**config.mk**
```make
export PLATFORM = asap7
export DESIGN_NAME = stream_mux_rr
export DESIGN_NICKNAME = d
export VERILOG_FILES = /design/src/rtl/stream_mux_rr.sv
export SDC_FILE = /design/constraint.sdc
export NUM_CORES = 1
export LEC_CHECK = 0
export BUFFER_PORTS_ARGS = -buffer_cell BUFx2_ASAP7_75t_R
export CORE_AREA = 2.5 2.5 8.4 7.4
export CORNER = WC
export CTS_BUF_LIST = BUFx8_ASAP7_75t_R
export DETAILED_ROUTE_END_ITERATION = 8
export DIE_AREA = 0 0 10.9 9.9
export GPL_ROUTABILITY_DRIVEN = 1
export PLACE_DENSITY = 0.83
export SLEW_MARGIN = 20
export SYNTH_ARGS = -nofsm -noshare
export SYNTH_HDL_FRONTEND = slang
export SYNTH_SLANG_ARGS = --single-unit
```
**constraint.sdc**
```tcl
# times in ps, capacitances in fF
create_clock -name clk -period 457 [get_ports clk]
set_clock_uncertainty 20 [all_clocks]
set_input_delay 22.85 -clock clk [delete_from_list [all_inputs] [get_ports clk]]
set_output_delay 22.85 -clock clk [all_outputs]
set_load 0.5 [all_outputs]
```
**src/rtl/stream_mux_rr.sv**
```systemverilog
// N-channel valid/ready stream multiplexer with a registered output stage.
// Fixed-select or round-robin arbitration; the rotation pointer is shared by both modes.
module stream_mux_rr #(
  parameter int WIDTH    = 4,
  parameter int CHANNELS = 4,
  localparam int SEL_W   = $clog2(CHANNELS)
) (
  input  logic                      clk,
  input  logic                      rst_n,
  input  logic                      mode,
  input  logic [SEL_W-1:0]          sel,
  input  logic [CHANNELS*WIDTH-1:0] in_data,
  input  logic [CHANNELS-1:0]       in_valid,
  output logic [CHANNELS-1:0]       in_ready,
  output logic [WIDTH-1:0]          out_data,
  output logic [SEL_W-1:0]          out_ch,
  output logic                      out_valid,
  input  logic                      out_ready
);

  logic [WIDTH-1:0]    out_data_r;
  logic [SEL_W-1:0]    out_ch_r;
  logic                out_valid_r;
  logic [SEL_W-1:0]    last_grant_r;

  logic                load_en_s;
  logic                sel_ok_s;
  logic                rr_found_s;
  logic [SEL_W-1:0]    rr_idx_s;
  logic [SEL_W-1:0]    probe_s;
  logic                hit_s;
  logic                cand_valid_s;
  logic [SEL_W-1:0]    cand_idx_s;
  logic                grant_s;
  logic [WIDTH-1:0]    sel_data_s;
  logic [CHANNELS-1:0] in_ready_s;

  assign load_en_s = !out_valid_r || out_ready;
  assign sel_ok_s  = (int'(sel) < CHANNELS);

  // Round-robin search: first valid channel after last_grant, wrapping back to last_grant.
  always_comb begin
    rr_found_s = 1'b0;
    rr_idx_s   = '0;
    probe_s    = '0;
    hit_s      = 1'b0;
    for (int k = 1; k <= CHANNELS; k++) begin
      probe_s    = SEL_W'((int'(last_grant_r) + k) % CHANNELS);
      hit_s      = !rr_found_s && in_valid[probe_s];
      rr_idx_s   = hit_s ? probe_s : rr_idx_s;
      rr_found_s = rr_found_s | hit_s;
    end
  end

  // Candidate selection by mode, and the grant qualified by output availability.
  always_comb begin
    cand_valid_s = 1'b0;
    cand_idx_s   = '0;
    if (mode) begin
      cand_valid_s = rr_found_s;
      cand_idx_s   = rr_idx_s;
    end else if (sel_ok_s) begin
      cand_valid_s = in_valid[sel];
      cand_idx_s   = sel;
    end else begin
      cand_valid_s = 1'b0;
      cand_idx_s   = '0;
    end
    grant_s = cand_valid_s && load_en_s && rst_n;
  end

  // One-hot ready and data select for the granted channel.
  always_comb begin
    in_ready_s = '0;
    sel_data_s = '0;
    for (int i = 0; i < CHANNELS; i++) begin
      in_ready_s[i] = grant_s && (cand_idx_s == SEL_W'(i));
      sel_data_s    = (cand_idx_s == SEL_W'(i)) ? in_data[i*WIDTH +: WIDTH] : sel_data_s;
    end
  end

  // Output register and rotation pointer; reset drops any held word.
  always_ff @(posedge clk or negedge rst_n) begin
    if (!rst_n) begin
      out_data_r   <= '0;
      out_ch_r     <= '0;
      out_valid_r  <= 1'b0;
      last_grant_r <= SEL_W'(CHANNELS - 1);
    end else if (grant_s) begin
      out_data_r   <= sel_data_s;
      out_ch_r     <= cand_idx_s;
      out_valid_r  <= 1'b1;
      last_grant_r <= cand_idx_s;
    end else if (out_ready) begin
      out_valid_r  <= 1'b0;
    end else begin
      out_valid_r  <= out_valid_r;
    end
  end

  assign in_ready  = in_ready_s;
  assign out_data  = out_data_r;
  assign out_ch    = out_ch_r;
  assign out_valid = out_valid_r;

endmodule

```
==> results of run 1 <==
[metal layers]
layer  wire, um  vias up  share of wire (%)
M1            -      472                  -
M2          121      641                 31
M3          191       93                 49
M4           43       31                 11
M5           31        0                8.0
M6            0        0                  0
M7            0        -                  0
[critical path: stages, from the launching register on]
cell and delay (ps):
DFFASRHQNx1 111, BUFx3 43, OR4x2 62, OA21x2 38
AND3x1 27, OR2x2 41, OR2x6 47, NOR2x2 16
BUFx3 25
[layout by cell type, fill, tap and decap left out, types with 4 or more instances in the layout]
master and instances:
AND2x2 11, AND3x1 8, AO21x1 7, BUFx2 51
BUFx3 7, DFFASRHQNx1 9, INVx1 10, NAND2x1 4
OA211x2 11, OA21x2 4, OAI21x1 5, OR3x1 10
TIEHIx1 9
[worst max path at each step]
stage / start / end / slack [ps] / cells after the start
floorplan: last_grant_r[1] / out_data[3] / -50 / 9
global placement: last_grant_r[1] / in_ready[2] / -15 / 8
detailed placement: last_grant_r[1] / out_data[3] / -30 / 7
CTS: last_grant_r[1] / in_ready[2] / -54 / 8
global route: last_grant_r[1] / in_ready[2] / -64 / 8
finish: last_grant_r[1] / in_ready[3] / -57 / 8
[per-stage QoR]
step | setup TNS [ps] | cell area (um2)
4_1_cts | -352 | 17.9
3_3_place_gp | -88.4 | 16.1
5_1_grt | -448 | 18.0
6_report | -379 | 18.0
3_5_place_dp | -171 | 16.1
2_1_floorplan | -111 | 12.2
[final cells by class]
type                            instances  area share, %
Multi-Input combinational cell         73           41.7
Tie cell                                9           2.19
Clock inverter                          1          0.243
Clock buffer                            3           2.92
Tap cell                               34           5.52
Timing Repair Buffer                   59           24.9
Sequential cell                         9           19.0
Inverter                               13           3.57
[kinds of logic (layout without fill, tap and decap cells)]
family                 after synthesis  count (layout)  share of synthesized area [%]
AOI/OAI and AO/OA                   29              29                           26.7
buffers and inverters               18              76                           10.5
DFF                                  9               9                           28.8
other                                1               9                          0.369
and+or+nand+nor                     44              44                           33.6
[repair_timing]
item / CTS / global route
setup buffers: 6 / 0
hold buffers: 5 / 0
pin swaps: 3 / 0
endpoints found under the hold margin: 10 / 0
resized for setup: 8 / 2
setup endpoints to repair: 10 / 10
[sequential cells by signal, indices dropped and copies added (netlist names)]
register and cells:
out_valid 1, out_ch 2, out_data 4, last_grant_r 2
[power groups by stage]
stage / logic, mW / clock network [mW] / registers, mW
finish: 0.0519 / 0.0248 / 0.0272
global route: 0.0545 / 0.0258 / 0.0276
CTS: 0.0517 / 0.0249 / 0.0272
detailed placement: 0.0461 / 0 / 0.0276
global placement: 0.0448 / 0 / 0.0273
floorplan: 0.0316 / 0 / 0.0280
==> flow_summary.ini, run 1 <==
[clocking]
cts.clk_slew.worst_paths_ps = 16
cts_root_buffer = BUFx8
htree_levels = 1
clock_latency_ps = 59
cts_buffer_depth = 2
cts.sinks = 9
cts_tree = done
cts_buffers = 3

[yosys]
synth-seq-cells = 9
seq_area_frac_synth_pct = 28.8
netlist_instances = 101
synthDominantAreaCellType = DFFASRHQNx1
synthArstFlopShare_pct = 100
synth_common_cells = AND2x2 (11), OA211x2 (11), OR3x1 (11), DFFASRHQNx1 (9), INVx1 (9)
synth_top_area_share_pct = 28.8
yosysWarnings = 1
ys.flop_type = DFFASRHQNx1
yosysUniqueCellTypes = 23
syn_area_per_cell_um2 = 0.117
synth_area_um2 = 11.8
synth.area.top_cells = DFFASRHQNx1 (29%), OA211x2 (11%), AND2x2 (8.1%)

[timing]
worst_slack_ps = -57.0
period_share_pct = 112
hold_viol = 0
worst_pin_slew_ps = 100
fmax_ghz = 1.95
slew_headroom_pct = 68.7
setup_violations = 10
drv_slew = 0
finalCriticalPeriod_ps = 514
rsz0062_at_grt = true
hold-worst-slack_ps = 2.59

[drt]
ant_nets = 0
wl_per_cell_um = 1.93
drtPass1Iterations = 2
vias = 1237
routed_via_density = 6.15
drc = 0
drt_iter0_drc = 22
routed_wl_um = 388

[floorplan]
row_count = 17
die_w_um = 10.9
core-area_um2 = 26.8
dieHeight_um = 9.90
io_pins = 37
initial_core_util_pct = 44.2
die_area_um2 = 108

[critical_path]
r2r_setup_slack_ps = -38
r2r_cells = 8
start_kind = flip-flop
arrival_ps = 471
cp-end-kind = primary output
path_class = reg -> out
crit_fanout = 4
reg2reg_from = last_grant_r[1]
r2r_end = out_data[1]
worstPathRequired_ps = 414

[placed_design]
port_buffers = 36
place_inst = 186
finalWeightedCongestion = 0.467
hpwl_um = 317
dp_slack_ps = -30.3

[power]
powerDensity_nw_per_um2 = 5780
seq_power_share_pct = 26.2
power.leakage_nw = 202
pwr-share-comb_pct = 50.0
clockPowerShare_pct = 23.9
p_sw_mw = 0.0329
power_mw = 0.104
p_int_mw = 0.0707
vdd_drop_max_uv = 3650
swShare_pct = 31.7

[grt]
grt_pass1_vias = 1226
m4_usage_pct = 1.82
grt_use_total_pct = 4.31
grt_pass1_wl_um = 600
grt_max_degree = 10
groute.layer.m3.usage_pct = 8.71
gr-usage-m2_pct = 8.02
grt.busiest_layer = M3
gr-total-overflow = 0

[min_path]
hp-start = out_ready
hold_path_end = out_valid
min_path_type = in -> reg
hold_depth = 4

[layout]
stdcell_count = 201
final-seq-area_um2 = 3.41
multi_input_comb_area_um2 = 7.49
area_delta_synth_final_pct = 51.8
utilization_pct = 67.2
drive_above_1_share_pct = 59.9
fill_cells = 157
fin_nets = 194
antennaDiodeCount = 0

[run]
drv_cap = 0

[status]
violations = setup timing
status = finished, violations left
Note: power is estimated with default switching activity, not from simulation.
==> run 2, diff against run 1 <==
Settings changed: CORE_AREA 2.5 2.5 8.4 7.4 to 1 1 6.9 5.9, DIE_AREA 0 0 10.9 9.9 to 0 0 7.9 6.9, HOLD_SLACK_MARGIN from default to 5.0, PLACE_DENSITY 0.83 to 0.86.
==> flow_summary.ini, run 2 (synthesis gave the netlist of run 1 again) <==
[placed_design]
finalWeightedCongestion = 0.485
hpwl_um = 262
port_buffers = 36
dp_slack_ps = -20.9

[floorplan]
dieHeight_um = 6.90
core-area_um2 = 26.8
die_area_um2 = 54.5
io_pins = 37
row_count = 17
die_w_um = 7.90
initial_core_util_pct = 44.2

[clocking]
clock_latency_ps = 59
cts_buffers = 3
cts_tree = done
cts.sinks = 9
htree_levels = 1
cts_root_buffer = BUFx8
cts.clk_slew.worst_paths_ps = 17
cts_buffer_depth = 2

[layout]
drive_above_1_share_pct = 60.1
largest_register_ffs = 4
fin_nets = 195
antennaDiodeCount = 0
final_cell_mix = BUFx2 (47), OA211x2 (11), AND2x2 (11)
layout_commonest_cell = BUFx2
utilization_pct = 68.4
area_delta_synth_final_pct = 54.7
fill_cells = 134

[drt]
drtPass1Iterations = 2
ant_nets = 0
wl_per_cell_um = 1.67
wl_m4_um = 43
dr_wl_m3_um = 165
wl_m2_um = 103
routed_wl_um = 338
routed_via_density = 6.15
drc = 0
vias = 1242
drt_iter0_drc = 26

[timing]
rsz0062_at_grt = true
worst_slack_ps = -43.2
finalCriticalPeriod_ps = 500
slew_headroom_pct = 76.0
worst_pin_slew_ps = 76.8
fmax_ghz = 2.00
finalSetupTns_ps = -361
hold_viol = 0
period_share_pct = 109
drv_slew = 0
setup_violations = 10

[power]
vdd_drop_max_uv = 4070
power.leakage_nw = 215
powerDensity_nw_per_um2 = 5760

[critical_path]
path_class = reg -> reg
cp-end-kind = flip-flop
crit_fanout = 5
worstPathRequired_ps = 488
start_kind = flip-flop
arrival_ps = 531

[grt]
gr-total-overflow = 0
grt_use_total_pct = 8.07
grt_pass1_wl_um = 542
grt_max_degree = 11
grt_pass1_vias = 1212

[min_path]
min_path_type = in -> async

[status]
status = finished, violations left
violations = setup timing

[run]
drv_cap = 0
-- run 2: cell count changes in the layout (fill, tap and decap cells not counted), sizes merged --
cell	change
BUF	+1
-- run 2: worst paths after layout --
check	startpoint	end	slack [ps]	cells after the start
min in group clk	in_data[8]	out_data[0]	24	3
min	rst_n	out_data[0]	16	4
min reg2reg	out_ch[1]	out_ch[1]	64	1
max	last_grant_r[1]	out_data[3]	-43	9
max in group asynchronous	rst_n	last_grant_r[0]	355	4
max reg2reg	last_grant_r[1]	out_data[3]	-43	9
-- run 2: area by class of cell --
type                            count  area (um2)  share of cell area [%]
Sequential cell                     9        3.41                    18.6
Timing Repair Buffer               60        4.80                    26.2
Multi-Input combinational cell     73        7.49                    40.9
Clock buffer                        3       0.525                    2.87
Tap cell                           34       0.991                    5.41
Tie cell                            9       0.394                    2.15
Inverter                           13       0.656                    3.58
Clock inverter                      1      0.0437                   0.239
-- run 2: critical path: stages, from the launching register on --
cell	delay, ps
DFFASRHQNx1	88
BUFx3	39
INVx3	14
OR3x1	47
OA211x2	60
OR3x2	63
BUFx6f	33
OR3x1	42
AO21x1	31
OA211x2	54
-- run 2: timing repair --
action	CTS	global route
resized for setup	10	6
endpoints found under the setup margin	8	10
pin swaps	10	8
setup buffers	6	1
endpoints found under the hold margin	10	0
gates cloned	1	0
hold buffers	6	0
-- run 2: metal layers --
metal,vias to the layer above,global-route usage [%],part of all wire (%)
M1,474,-,-
M4,24,2.14,13
M7,-,0,0
M5,0,4.96,8.0
M2,630,16.4,30
M6,0,0,0
M3,114,16.1,49
-- run 2: metrics by stage --
stage	std cells	power, mW	cell area (um2)	hold slack [ps]
6_report	202	0.105	18.3	15.8
5_1_grt	202	0.109	18.3	19.9
4_1_cts	201	0.104	18.0	17.2
3_5_place_dp	184	0.0722	16.0	11.2
3_3_place_gp	184	0.0710	16.0	9.73
2_1_floorplan	109	0.0596	12.2	-40.0
-- run 2: report_power, final --
group | leakage [nW] | internal (mW) | switching (mW)
clock | 10.3 | 0.0177 | 0.00704
combinational | 183 | 0.0305 | 0.0228
sequential | 21.6 | 0.0241 | 0.00304
==> run 3, diff against run 2 <==
Settings changed: GPL_TIMING_DRIVEN from default to 0, TNS_END_PERCENT from default to 5.
==> flow_summary.ini, run 3 (synthesis gave the netlist of run 1 again) <==
[power]
vdd_drop_max_uv = 3560
power.leakage_nw = 199
powerDensity_nw_per_um2 = 5820

[critical_path]
r2r_setup_slack_ps = -57
cp-end-kind = flip-flop
crit_cells = 9
worstPathRequired_ps = 488
arrival_ps = 545
crit_top_cell = OA211x2
crit_fanout = 6
slowest_delay_ps = 116
r2r_end = out_data[1]
cpLargestDelayFamily = compound AO/OA/AOI/OAI gates
crit_chain = INVx2 -> OA211x2 -> OA211x2 -> OR3x1 -> BUFx6f -> BUFx6f -> AND2x4 -> OA211x2 -> OR3x1
worst-path-buf-inv = 3
path_class = reg -> reg
reg2reg_from = last_grant_r[1]
start_kind = flip-flop
r2r_cells = 9
slowest_stage = DFFASRHQNx1

[floorplan]
initial_core_util_pct = 44.2
die_w_um = 7.90
core-area_um2 = 26.8
io_pins = 37
row_count = 17
die_area_um2 = 54.5
dieHeight_um = 6.90

[drt]
routed_via_density = 5.89
drtPass1Iterations = 3
drt_iter0_drc = 48
routed_wl_um = 310
drc = 0
wl_m2_um = 108
wl_per_cell_um = 1.57
wl_m4_um = 33
dr_wl_m3_um = 149
ant_nets = 0
vias = 1161

[timing]
finalSetupTns_ps = -422
hold_viol = 0
worst_slack_ps = -56.8
finalCriticalPeriod_ps = 514
setup_violations = 10
period_share_pct = 112
fmax_ghz = 1.95
rsz0062_at_grt = true
slew_headroom_pct = 62.6
drv_slew = 0
worst_pin_slew_ps = 120

[grt]
grt_pass1_vias = 1149
grt_use_total_pct = 7.41
grt_max_degree = 11
gr-total-overflow = 0
grt_pass1_wl_um = 507

[clocking]
cts_buffer_depth = 2
cts.sinks = 9
cts_tree = done
htree_levels = 1
cts.clk_slew.worst_paths_ps = 17
clock_latency_ps = 60
cts_buffers = 3
cts_root_buffer = BUFx8

[placed_design]
hpwl_um = 235
finalWeightedCongestion = 0.468
placed_area_um2 = 15.8
port_buffers = 36

[layout]
antennaDiodeCount = 0
final_area_um2 = 17.6
largest_register_ffs = 4
layout_commonest_cell = BUFx2
fill_cells = 157
area_delta_synth_final_pct = 48.8
final_cell_mix = BUFx2 (44), OA211x2 (11), OR3x1 (11)
drive_above_1_share_pct = 57.7
fin_nets = 190

[run]
drv_cap = 0

[min_path]
min_path_type = in -> async

[status]
violations = setup timing
status = finished, violations left
==> run 3: changes by cell type in the layout (fill, tap and decap cells not counted), sizes merged <==
| cell | change |
|---|---|
| BUF | -5 |
==> run 3: per-stage QoR <==
stage                     instances  utilization (%)  power (mW)  setup WS [ps]  hold WS, ps
after CTS                       193             64.3       0.100          -60.8         17.6
after global placement          179             59.0      0.0713          -67.2         10.8
after detailed placement        179             59.0      0.0722          -69.7         11.2
final                           197             65.8       0.103          -56.8         18.5
after floorplan                 109                -      0.0592          -49.8        -40.0
after global routing            197             65.8       0.106          -65.7         20.4
==> run 3: worst register-to-register path, stage delays in order, from the launching register on <==
cell	delay, ps
DFFASRHQNx1	116
INVx2	31
OA211x2	52
OA211x2	55
OR3x1	56
BUFx6f	36
BUFx6f	26
AND2x4	25
OA211x2	46
OR3x1	42
==> run 3: cell type report <==
type | count | area (um2) | share of cell area, %
buffer | 3 | 0.321 | 1.82
clock buffer | 3 | 0.525 | 2.98
clock inverter | 1 | 0.0583 | 0.331
inverter | 13 | 0.642 | 3.64
multi-input combinational | 73 | 7.30 | 41.5
sequential | 9 | 3.41 | 19.4
tap | 34 | 0.991 | 5.63
tie | 9 | 0.394 | 2.24
timing repair buffer | 52 | 3.97 | 22.5
==> run 3: power by group <==
part | internal (mW) | total (mW) | switching, mW
combinational | 0.0287 | 0.0491 | 0.0202
clock | 0.0178 | 0.0253 | 0.00745
sequential | 0.0241 | 0.0282 | 0.00409
total | 0.0706 | 0.103 | 0.0318
==> run 3: worst max-delay path by stage <==
stage / startpoint / to / slack (ps)
finish: last_grant_r[1] / out_data[1] / -57
detailed placement: last_grant_r[1] / out_data[3] / -70
global route: last_grant_r[1] / out_data[1] / -66
global placement: last_grant_r[1] / out_data[3] / -67
CTS: last_grant_r[1] / out_data[1] / -61
floorplan: last_grant_r[1] / out_data[3] / -50
==> run 3: layer usage <==
layer	global-route usage [%]	vias to the layer above	part of all wire (%)
M1	-	465	-
M2	16.3	596	35
M3	14.2	76	48
M4	2.29	24	11
M5	3.64	0	6.5
M6	0	0	0
M7	0	-	0
==> run 3: timing repair <==
action | 4_1_cts | 5_1_grt
endpoints found under the hold margin | 10 | 0
endpoints found under the setup margin | 8 | 10
cloned | 1 | 0
gates resized for setup | 5 | 6
setup buffers | 5 | 4
hold buffers | 6 | 0
pin swaps | 10 | 5
